### config.mk
export PLATFORM = ihp-sg13g2
export DESIGN_NAME = muladd_seq
export DESIGN_NICKNAME = d
export VERILOG_FILES = /design/src/rtl/muladd_pkg.sv /design/src/rtl/muladd_step.sv /design/src/rtl/muladd_seq.sv
export SDC_FILE = /design/constraint.sdc
export NUM_CORES = 1
export LEC_CHECK = 0
export BUFFER_PORTS_ARGS = -buffer_cell sg13g2_buf_2
export CORE_ASPECT_RATIO = 1.75
export CORE_MARGIN = 25
export CORE_UTILIZATION = 30
export DETAILED_ROUTE_END_ITERATION = 7
export PLACE_DENSITY = 0.57
export SYNTH_ARGS = -nofsm -noshare
export SYNTH_HDL_FRONTEND = slang
export SYNTH_HIERARCHICAL = 1
export SYNTH_SLANG_ARGS = --single-unit
### constraint.sdc
create_clock -name clk -period 2.6 [get_ports clk]
set_clock_uncertainty 0.05 [all_clocks]
set_input_delay 0.13 -clock clk [delete_from_list [all_inputs] [get_ports clk]]
set_output_delay 0.13 -clock clk [all_outputs]
set_load 0.01 [all_outputs]
### src/rtl/muladd_pkg.sv
// rtl/muladd_pkg.sv - shared types and constants for the iterative multiply-accumulate unit
//
// Contents:
//   muladd_state_t : FSM encoding (IDLE, BUSY, DONE)
//   ALU_MULADD     : alucontrol code that routes an instruction to this unit

package muladd_pkg;

    typedef enum logic [1:0] {
        IDLE = 2'd0,
        BUSY = 2'd1,
        DONE = 2'd2
    } muladd_state_t;

    localparam logic [2:0] ALU_MULADD = 3'b101;

endpackage

### src/rtl/muladd_step.sv
// rtl/muladd_step.sv - one radix-2 shift-add iteration of the multiply-accumulate engine
//
// Ports:
//   acc, mcand, mplier                : current accumulator, shifted multiplicand, shifted multiplier
//   acc_next, mcand_next, mplier_next : values after one iteration (purely combinational)

module muladd_step
    import muladd_pkg::*;
#(
    parameter int WIDTH = 32
) (
    input  logic [WIDTH-1:0] acc,
    input  logic [WIDTH-1:0] mcand,
    input  logic [WIDTH-1:0] mplier,
    output logic [WIDTH-1:0] acc_next,
    output logic [WIDTH-1:0] mcand_next,
    output logic [WIDTH-1:0] mplier_next
);

    // Sum wraps at WIDTH bits; the carry out is dropped on purpose.
    assign acc_next    = mplier[0] ? (acc + mcand) : acc;
    assign mcand_next  = mcand << 1;
    assign mplier_next = mplier >> 1;

endmodule

### src/rtl/muladd_seq.sv
// rtl/muladd_seq.sv - multi-cycle unsigned b*c+a unit with pipeline stall request
//
// Optional build macro: MULADD_EARLY_EXIT_EN (finish as soon as the remaining multiplier is zero).
//
// Ports:
//   clk       : rising-edge clock
//   reset     : asynchronous active-low reset
//   start     : launch request, sampled only in IDLE
//   flush     : synchronous abort, back to IDLE without done
//   a, b, c   : addend, multiplicand, multiplier
//   busy      : high in BUSY and DONE
//   stall_req : (start in IDLE) or BUSY
//   done      : one-cycle pulse, result valid
//   result    : (b*c + a) mod 2^WIDTH, held until the next completed operation

module muladd_seq
    import muladd_pkg::*;
#(
    parameter  int WIDTH = 32,
    localparam int CNT_W = $clog2(WIDTH) + 1
) (
    input  logic             clk,
    input  logic             reset,
    input  logic             start,
    input  logic             flush,
    input  logic [WIDTH-1:0] a,
    input  logic [WIDTH-1:0] b,
    input  logic [WIDTH-1:0] c,
    output logic             busy,
    output logic             stall_req,
    output logic             done,
    output logic [WIDTH-1:0] result
);

    muladd_state_t    state;
    muladd_state_t    state_next;
    logic [WIDTH-1:0] acc;
    logic [WIDTH-1:0] mcand;
    logic [WIDTH-1:0] mplier;
    logic [CNT_W-1:0] cnt;
    logic [WIDTH-1:0] acc_next;
    logic [WIDTH-1:0] mcand_next;
    logic [WIDTH-1:0] mplier_next;
    logic             last_iter;
    logic             accept;

    muladd_step #(.WIDTH(WIDTH)) u_step (
        .acc         (acc),
        .mcand       (mcand),
        .mplier      (mplier),
        .acc_next    (acc_next),
        .mcand_next  (mcand_next),
        .mplier_next (mplier_next)
    );

    assign accept = (state == IDLE) && start && !flush;

`ifdef MULADD_EARLY_EXIT_EN
    // Once no multiplier bits remain, further iterations cannot change acc.
    assign last_iter = (cnt == CNT_W'(WIDTH - 1)) || (mplier_next == '0);
`else
    assign last_iter = (cnt == CNT_W'(WIDTH - 1));
`endif

    always_ff @(posedge clk or negedge reset) begin
        if (!reset) begin
            state <= IDLE;
        end else begin
            state <= state_next;
        end
    end

    always_comb begin
        state_next = state;
        case (state)
            IDLE:    if (accept) state_next = BUSY;
            BUSY:    if (flush) state_next = IDLE;
                     else if (last_iter) state_next = DONE;
            DONE:    state_next = IDLE;
            default: state_next = IDLE;
        endcase
    end

    // stall_req drops in DONE so the frozen instruction captures result on that edge.
    always_comb begin
        busy      = (state == BUSY) || (state == DONE);
        done      = (state == DONE);
        stall_req = (start && (state == IDLE)) || (state == BUSY);
    end

    always_ff @(posedge clk or negedge reset) begin
        if (!reset) begin
            acc    <= '0;
            mcand  <= '0;
            mplier <= '0;
            cnt    <= '0;
            result <= '0;
        end else begin
            case (state)
                IDLE: begin
                    if (accept) begin
                        acc    <= a;
                        mcand  <= b;
                        mplier <= c;
                        cnt    <= '0;
                    end
                end
                BUSY: begin
                    if (!flush) begin
                        acc    <= acc_next;
                        mcand  <= mcand_next;
                        mplier <= mplier_next;
                        cnt    <= cnt + CNT_W'(1);
                        // Loaded on the edge into DONE so it is valid while done is high.
                        if (last_iter) begin
                            result <= acc_next;
                        end
                    end
                end
                default: ;
            endcase
        end
    end

endmodule

==> flow_summary.yaml, run 1 <==
place:
  postPlaceCellArea_um2: 16400
  place_hpwl_mm: 25.6
  routabilityCongestion: 0.518
  place.port_buffers: 134
status:
  violations: "fanout limit"
  status: "finished with violations"
global_routing:
  grt_usage_pct: 5.51
  antenna_found_initial: 0
  grt_pass1_vias: 6769
  grt_pass1_wl_mm: 49.2
  grt_max_degree: 17
  grt_overflow: 0
detailed_routing:
  wirelength_mm: 33.1
  drc: 0
  ant_nets: 0
  wl_per_cell_um: 31.0
  drt_pass1_iterations: 4
  via_count: 6529
  drtIter0Drc: 335
  avgViaCountPerCell: 6.12
layout:
  drive_gt1_share_pct: 21.7
  design_area_um2: 19100
  syn_to_final_growth_pct: 20.4
  fin_util_pct: 36.5
  final_nets: 1156
logic_synthesis:
  seq_area_frac_synth_pct: 42.1
  netlist_area_um2: 15800
  ys_warn_count: 4
  yosys_register_bits: 136
  syn_inst: 859
  ys.flop_type: "dfrbpq_1"
  synth_cell_type_count: 42
  avgSynthCellArea_um2: 18.4
power:
  finalPower_mw: 10.2
  p_leak_nw: 2220
  vdd_drop_max_uv: 6210
  powerDensity_nw_per_um2: 534
min_path:
  holdPathEnd: "cnt[2]"
  min_path_type: "input pin to flop"
  min_from: "flush"
  holdPathStages: 4
die:
  die_w_um: 224
  core_area_um2: 52300
  die_area_um2: 79200
  die-height_um: 354
  rows: 80
  io_pins: 135
  num_tap_cells: 0
  initial_core_util_pct: 30.3
critical_path:
  worstSetupPathType: "flop to flop"
  critPathArrivalTime_ns: 2.63
  crit_start: "mcand[5]"
  rr_startpoint: "mcand[5]"
  critical_path_required_ns: 2.72
  r2r_setup_slack_ns: 0.1
  end_kind: "flop"
  crit_fanout: 7
  r2r_cells: 14
  start_kind: "flop"
  r2r_end: "acc[25]"
sta:
  rsz0062_at_grt: "true"
  tightest_slew_ns: 0.617
  fmax_ghz: 0.400
  period_share_pct: 96.3
  relSlewSlack_pct: 75.4
  hold_viol: 0
  drv_slew: 0
  fin_crit_ns: 2.50
  finalSetupTns_ns: 0
  setup_viol: 0
  drv_fanout: 2
  hold_ws_ns: 0.0416
clock_network:
  path_clk_slew_ns: 0.02
  root_buffer: "buf_16"
  cts_tree: "built"
  clkLatencyLatePin_ns: 0.29
  cts_sinks: 136
  cts_buffers: 49
  cts.path.max_buffers: 3
  ctsHoldBuffers: 0
  h-tree-depth: 5
run:
  drv_cap: 0
[worst max-delay path, cell delays in order, from the launching register on]
cell	delay (ns)
dfrbpq_2	0.21
a22oi_1	0.13
nor4_2	0.07
a221oi_1	0.19
and3_2	0.20
a21o_2	0.13
a22oi_1	0.11
o21ai_1	0.18
nand4_1	0.28
nand4_1	0.10
nand4_1	0.22
o21ai_1	0.09
nand4_1	0.17
mux2_1	0.15
mux2_1	0.11
[power by group]
part | internal, mW | switching (mW)
registers | 3.47 | 0.341
clock network | 2.73 | 0.933
logic | 1.38 | 1.34
[area by class of cell]
cell class	instances	area, um2
clock buffer	49	2220
antenna	5	27.2
sequential	136	6680
inverter	18	99.8
multi-input combinational	582	7770
timing repair buffer	267	2220
clock inverter	8	43.5
fill	3273	33200
tie	2	14.5
[per-layer routing]
layer	up-vias	track usage (%)	share of wire, %	wire, um
Metal5	-	0	0	0
Metal4	0	0	1.2	388
Metal3	88	8.86	45	14700
Metal2	2987	13.7	54	17900
Metal1	3454	-	-	-
[repair_timing]
action	CTS	global route
resized for setup	0	25
endpoints found under the hold margin	0	0
setup endpoints to repair	0	13
setup buffers	0	39
[Yosys cell counts (13+ instances only)]
cell type  instances  area, um2
nand4_1           13        142
a21oi_1           26        236
nor2_1            36        261
nor3_1            19        172
and2_1            13        118
dfrbpq_1         136       6660
mux2_1           222       4030
buf_1             81        588
inv_1             17       92.5
o21ai_1           37        336
xnor2_1           47        682
buf_8             13        307
nand3_1           17        154
buf_2             13        118
nand2_1           55        399
[cells by family (layout without fill, tap and decap cells)]
group           Yosys count  count (layout)  share of synthesized area [%]
compound gates           86              86                           5.44
simple gates            213             213                           12.2
buf+inv                 140             342                           9.17
flops                   136             136                           42.1
mux                     225             225                           25.8
xor+xnor                 58              58                           5.31
other cells               1               7                         0.0458
[worst max path at each step]
stage               to  slack [ns]  cells after the start
2_1_floorplan  acc[23]        0.33                     15
3_3_place_gp   acc[31]        0.08                     13
3_5_place_dp   acc[31]        0.03                     13
4_1_cts        acc[25]        0.02                     15
5_1_grt        acc[25]       -0.07                     14
6_report       acc[25]         0.1                     14
[placed cells by master, fill, tap and decap left out, types with 3 or more instances in the layout]
master	synthesis	final
a21o_1	8	8
a21oi_1	26	25
a221oi_1	6	6
a22oi_1	8	8
and2_1	13	11
and2_2	1	3
and3_1	3	3
and4_1	6	6
antennanp	0	5
buf_1	81	121
buf_16	4	49
buf_2	13	144
dfrbpq_1	136	125
dfrbpq_2	0	11
inv_1	17	25
mux2_1	222	222
mux2_2	3	3
nand2_1	55	55
nand2b_1	8	8
nand3_1	17	17
nand3b_1	8	8
nand4_1	13	13
nor2_1	36	34
nor2_2	1	3
nor2b_1	4	4
nor3_1	19	18
nor4_1	8	6
o21ai_1	37	37
or2_1	10	9
or2_2	3	4
xnor2_1	47	47
xor2_1	11	11
[through the flow]
stage | instances | setup WS [ns]
CTS | 1023 | 0.0153
global route | 1062 | -0.0740
floorplan | 860 | 0.334
global placement | 966 | 0.0773
finish | 1067 | 0.0974
detailed placement | 966 | 0.0335
[sequential cells by signal (all words and copies together) (netlist names)]
| register | flops |
|---|---|
| acc | 32 |
| cnt | 6 |
| state | 2 |
| mplier | 32 |
| mcand | 32 |
| result | 32 |
No activity file was read; power rests on OpenSTA's default activity.
==> run 2, diff against run 1 <==
SYNTH_HIERARCHICAL = default   (was 1)
==> run 2 against run 1 <==
Against the previous run: clock-buffer cell count stayed put; synthesized area decreased by 0.92%; non-clock buffer count is 54 higher; register-to-register slack gained 0.17 ns; largest cell class unchanged; the run still ends with fanout limit unresolved; critical endpoint is now acc[24]; clock power about the same.
==> flow_summary.yaml, run 2 <==
sta:
  period_share_pct: 89.7
  setup_viol: 0
  fin_crit_ns: 2.33
  hold_viol: 0
  relSlewSlack_pct: 81.0
  rsz0062_at_grt: "false"
  drv_slew: 0
  fmax_ghz: 0.429
  tightest_slew_ns: 0.476
  drv_fanout: 1
  worst_slack_ns: 0.269
  finalSetupTns_ns: 0
layout:
  drive_gt1_share_pct: 14.5
  mostFrequentLayoutCell: "o21ai_1"
  most-common-layout-cells: "172 x o21ai_1, 161 x nand2_1, 136 x dfrbpq_1, 135 x buf_2, 114 x a21oi_1"
  syn_to_final_growth_pct: 28.3
  antenna_cells: 0
  fin_util_pct: 39.1
  fin_cells: 1363
  final_nets: 1457
die:
  core_area_um2: 51500
  die_w_um: 223
  io_pins: 135
  rows: 79
  initial_core_util_pct: 30.5
  die-height_um: 353
  num_tap_cells: 0
  die_area_um2: 78600
place:
  place_hpwl_mm: 30.3
  routabilityCongestion: 0.503
  place.port_buffers: 134
  dp.cells: 1234
  pre_cts_slack_ns: 0.268
detailed_routing:
  drtIter0Drc: 357
  drc: 0
  via_count: 8211
  ant_nets: 0
  wl_per_cell_um: 28.4
  avgViaCountPerCell: 6.02
  wirelength_mm: 38.8
  drt_pass1_iterations: 4
critical_path:
  worstSetupPathType: "flop to flop"
  cp_cell_sequence: "a22oi_1, nor4_2, o21ai_1, a21o_1, a22oi_1, nand4_1, nand2_1, a21oi_1, xnor2_1, nand2_1, or4_1, nand4_1"
  critPathMaxStageDelay_ns: 0.29
  critPathArrivalTime_ns: 2.45
  critical_path_required_ns: 2.72
  crit_fanout: 7
  start_kind: "flop"
  end_kind: "flop"
  cp_slowest_cell: "nand4_1"
global_routing:
  grt_usage_pct: 6.58
  grt_overflow: 0
  grt_pass1_vias: 8200
  antenna_found_initial: 0
  grt_pass1_wl_mm: 57.5
  grt_max_degree: 17
status:
  status: "finished with violations"
  violations: "fanout limit"
logic_synthesis:
  synth_area_leaders: "dfrbpq_1 42%, o21ai_1 9.9%, nand2_1 7.4%"
  netlist_area_um2: 15700
  synth_cell_type_count: 35
  yosys_register_bits: 136
  synth_top_cells_by_count: "172 x o21ai_1, 161 x nand2_1, 136 x dfrbpq_1, 114 x a21oi_1, 76 x buf_1"
  seq_area_frac_synth_pct: 42.4
  syn_nets: 1200
  yosysTopAreaCell: "dfrbpq_1"
  syn_inst: 1100
  ys_warn_count: 1
  synth_top_area_share_pct: 42.4
  synth.most_common_cell: "o21ai_1"
  ys.flop_type: "dfrbpq_1"
  avgSynthCellArea_um2: 14.3
clock_network:
  post_cts_resized: 0
  clkLatencyLatePin_ns: 0.30
  cts.path.max_buffers: 3
  postCtsSetupRepairBufs: 0
  path_clk_slew_ns: 0.02
  h-tree-depth: 5
  cts_tree: "built"
  root_buffer: "buf_16"
  cts_buffers: 49
  cts_sinks: 136
  ctsHoldBuffers: 68
power:
  powerDensity_nw_per_um2: 424
  vdd_drop_max_uv: 3960
  p_leak_nw: 2100
run:
  drv_cap: 0
min_path:
  min_path_type: "input pin to flop"
-- run 2: cell count changes in the layout (fill, tap and decap cells not counted), sizes merged, moves of 7 or more --
cell,delta
xnor2,-12
nor2,+11
a21oi,+90
and2,+53
dlygate4sd3,+72
nand2,+105
mux2,-213
inv,+17
a21o,+7
a22oi,+10
nand3,+27
o21ai,+135
buf,-18
xor2,+22
-- run 2: final timing paths --
path | start | end | slack, ns | cells past startpoint
max | mcand[1] | acc[24] | 0.27 | 12
min | a[8] | acc[8] | 0.03 | 3
max in group asynchronous | reset | result[29] | 1.65 | 4
min in group asynchronous | reset | result[10] | 0.25 | 2
max reg2reg | mcand[1] | acc[24] | 0.27 | 12
min reg2reg | mplier[5] | mplier[5] | 0.23 | 2
-- run 2: metal layers --
layer	share of wire [%]	wire length [um]	vias up	global-route usage [%]
Metal1	-	-	4339	-
Metal2	56	21500	3736	17.1
Metal5	0	0	-	0
Metal3	42	16100	136	9.82
Metal4	2.8	1100	0	0.106
-- run 2: logic make-up after synthesis --
logic type | share of synthesized area, %
compound gates | 19.7
xor+xnor | 6.29
buf+inv | 8.02
flops | 42.4
mux | 1.39
simple gates | 22.1
-- run 2: power by group --
part | switching, mW | internal (mW) | total (mW)
Clock | 0.966 | 2.73 | 3.70
Sequential | 0.237 | 3.18 | 3.42
Combinational | 0.787 | 0.632 | 1.42
-- run 2: cell type report --
cell class	instances	area [um2]
clock buffers	49	2220
clock inverters	8	43.5
fillers	3274	31300
inverters	35	194
multi-input cells	814	7770
flip-flops and latches	136	6660
repair buffers	321	3240
-- run 2: worst max-delay path: cells and delay by family (launching register included) --
kind             cells  cell delay [ns]
AO/OA/AOI/OAI        5             0.86
AND/OR/NAND/NOR      6             0.98
XOR/XNOR             1             0.08
flip-flops           1             0.24
-- run 2: through the flow --
| step | hold WS [ns] | total power [mW] | area [um2] |
|---|---|---|---|
| 6_report | 0.0278 | 8.54 | 20100 |
| 5_1_grt | 0.00244 | 8.89 | 20100 |
| 4_1_cts | 0.000127 | 8.58 | 20100 |
| 3_5_place_dp | 0.225 | 4.78 | 16700 |
| 3_3_place_gp | 0.220 | 4.76 | 16700 |
| 2_1_floorplan | 0.177 | 4.48 | 15700 |
==> run 3, diff against run 2 <==
PLACE_DENSITY = 0.59   (was 0.57)
clock period = 1.9 ns   (was 2.6 ns; I/O delays follow)
==> run 3 against run 2 <==
Against the previous run: the flow finishes with violations (fanout limit, setup timing); first-iteration DRC count is 52% higher; power increased by 42%; non-clock buffer count rose by 144; critical path depth increased by 1; clock power grew 36%; cell area increased by 7.3%; sequential cell count unchanged; die area unchanged; clock-buffer cell count unchanged.
==> flow_summary.yaml, run 3 (synthesis gave the netlist of run 2 again) <==
die:
  die-height_um: 353
  core_area_um2: 51500
  die_w_um: 223
  num_tap_cells: 0
  io_pins: 135
  rows: 79
  initial_core_util_pct: 30.5
  die_area_um2: 78600
sta:
  rsz0062_at_grt: "true"
  hold_viol: 0
  drv_fanout: 1
  finalSetupTns_ns: -0.976
  drv_slew: 0
  worst_slack_ns: -0.128
  hold_ws_ns: 0.0222
  fin_crit_ns: 2.03
  relSlewSlack_pct: 82.9
  fmax_ghz: 0.493
  period_share_pct: 107
  setup_viol: 19
  tightest_slew_ns: 0.429
critical_path:
  cp_cell_sequence: "xnor2_1, nor3_2, a221oi_1, a221oi_1, nor2_1, a21o_2, o21ai_1, buf_1, a21oi_2, nand3_1, nand3b_1, xnor2_1, o21ai_1"
  r2r_end: "result[30]"
  start_kind: "flop"
  crit_path_end: "result[30]"
  cp_top_family: "compound AO/OA/AOI/OAI gates"
  end_kind: "flop"
  critPathBufInv: 1
  worstSetupPathType: "flop to flop"
  critical_path_required_ns: 2.01
  crit_fanout: 6
  cp_slowest_cell: "a221oi_1"
  critPathMaxStageDelay_ns: 0.20
  cp.depth: 13
  rr_startpoint: "acc[19]"
  critPathArrivalTime_ns: 2.14
  crit_start: "acc[19]"
  r2r_cells: 13
  r2r_setup_slack_ns: -0.13
global_routing:
  grt_usage_pct: 6.88
  grt_overflow: 0
  grt_max_degree: 17
  grt_pass1_vias: 8697
  grt_pass1_wl_mm: 60.8
  antenna_found_initial: 0
layout:
  most-common-layout-cells: "208 x buf_1, 172 x o21ai_1, 169 x buf_2, 151 x nand2_1, 125 x dfrbpq_1"
  fill_cells: 3209
  antenna_cells: 0
  fin_util_pct: 42.0
  fin_cells: 1507
  drive_gt1_share_pct: 18.8
  syn_to_final_growth_pct: 37.6
  final_nets: 1601
  mostFrequentLayoutCell: "buf_1"
place:
  routabilityCongestion: 0.503
  dp.cells: 1338
  place.port_buffers: 134
  place_hpwl_mm: 31.1
power:
  vdd_drop_max_uv: 7180
  powerDensity_nw_per_um2: 562
  p_leak_nw: 2020
  finalPower_mw: 12.1
detailed_routing:
  avgViaCountPerCell: 5.81
  wl_per_cell_um: 26.6
  wirelength_mm: 40.1
  via_count: 8760
  ant_nets: 0
  drtIter0Drc: 542
  drt_pass1_iterations: 4
  drc: 0
status:
  status: "finished with violations"
  violations: "fanout limit, setup timing"
clock_network:
  h-tree-depth: 5
  path_clk_slew_ns: 0.02
  cts_buffers: 49
  clkLatencyLatePin_ns: 0.30
  cts.path.max_buffers: 3
  root_buffer: "buf_16"
  cts_sinks: 136
  cts_tree: "built"
min_path:
  holdPathStages: 3
  min_path_type: "input pin to flop"
run:
  drv_cap: 0
-- run 3: cell count changes in the layout (fill, tap and decap cells not counted), moves of 11 or more --
cell | before | now
buf_2 | 135 | 169
a21oi_2 | 2 | 17
buf_1 | 112 | 208
dfrbpq_2 | 0 | 11
a21oi_1 | 114 | 99
dfrbpq_1 | 136 | 125
dlygate4sd3_1 | 72 | 84
-- run 3: report_power, final --
part / internal [mW] / switching [mW] / total [mW]
clock network: 3.74 / 1.31 / 5.05
registers: 4.36 / 0.218 / 4.58
logic: 1.16 / 1.35 / 2.51
total: 9.26 / 2.88 / 12.1
-- run 3: routing by layer --
layer   global-route usage (%)  vias up  wire, um
Metal4                   0.167        0      1320
Metal3                    9.82      193     16100
Metal1                       -     4627         -
Metal5                       0        -         0
Metal2                    18.4     3940     22700
-- run 3: layout make-up --
| cell class | count | area (um2) | share of cell area (%) |
|---|---|---|---|
| Sequential cell | 136 | 6680 | 30.9 |
| Clock buffer | 49 | 2220 | 10.3 |
| Multi-Input combinational cell | 814 | 7970 | 36.9 |
| Timing Repair Buffer | 465 | 4490 | 20.8 |
| Inverter | 35 | 194 | 0.899 |
| Clock inverter | 8 | 43.5 | 0.202 |
-- run 3: metrics by stage --
step                worst slack [ns]  instance area, um2
detailed placement            -0.180               17500
global route                  -0.288               21600
floorplan                    -0.0370               15700
global placement             -0.0954               17500
CTS                          -0.0983               21400
finish                        -0.128               21600
-- run 3: what timing repair did --
action / CTS / global route
hold endpoints to repair: 83 / 1
endpoints found under the setup margin: 26 / 38
hold buffers: 83 / 1
pin swaps: 43 / 52
resized for setup: 36 / 30
setup buffers: 16 / 14
-- run 3: worst min-delay path by stage --
stage               start          to  slack, ns
floorplan           reset      acc[0]       0.14
global placement    c[31]  mplier[31]       0.21
detailed placement  c[31]  mplier[31]       0.22
CTS                 a[16]     acc[16]      0.002
global route        a[31]     acc[31]      0.008
finish              a[27]     acc[27]       0.02
-- run 3: worst register-to-register path, stage delays in order (launching register included) --
cell and delay, ns:
dfrbpq_2 0.19, xnor2_1 0.11, nor3_2 0.19, a221oi_1 0.12, a221oi_1 0.20, nor2_1 0.07, a21o_2 0.19, o21ai_1 0.14
buf_1 0.11, a21oi_2 0.08, nand3_1 0.06, nand3b_1 0.16, xnor2_1 0.13, o21ai_1 0.08
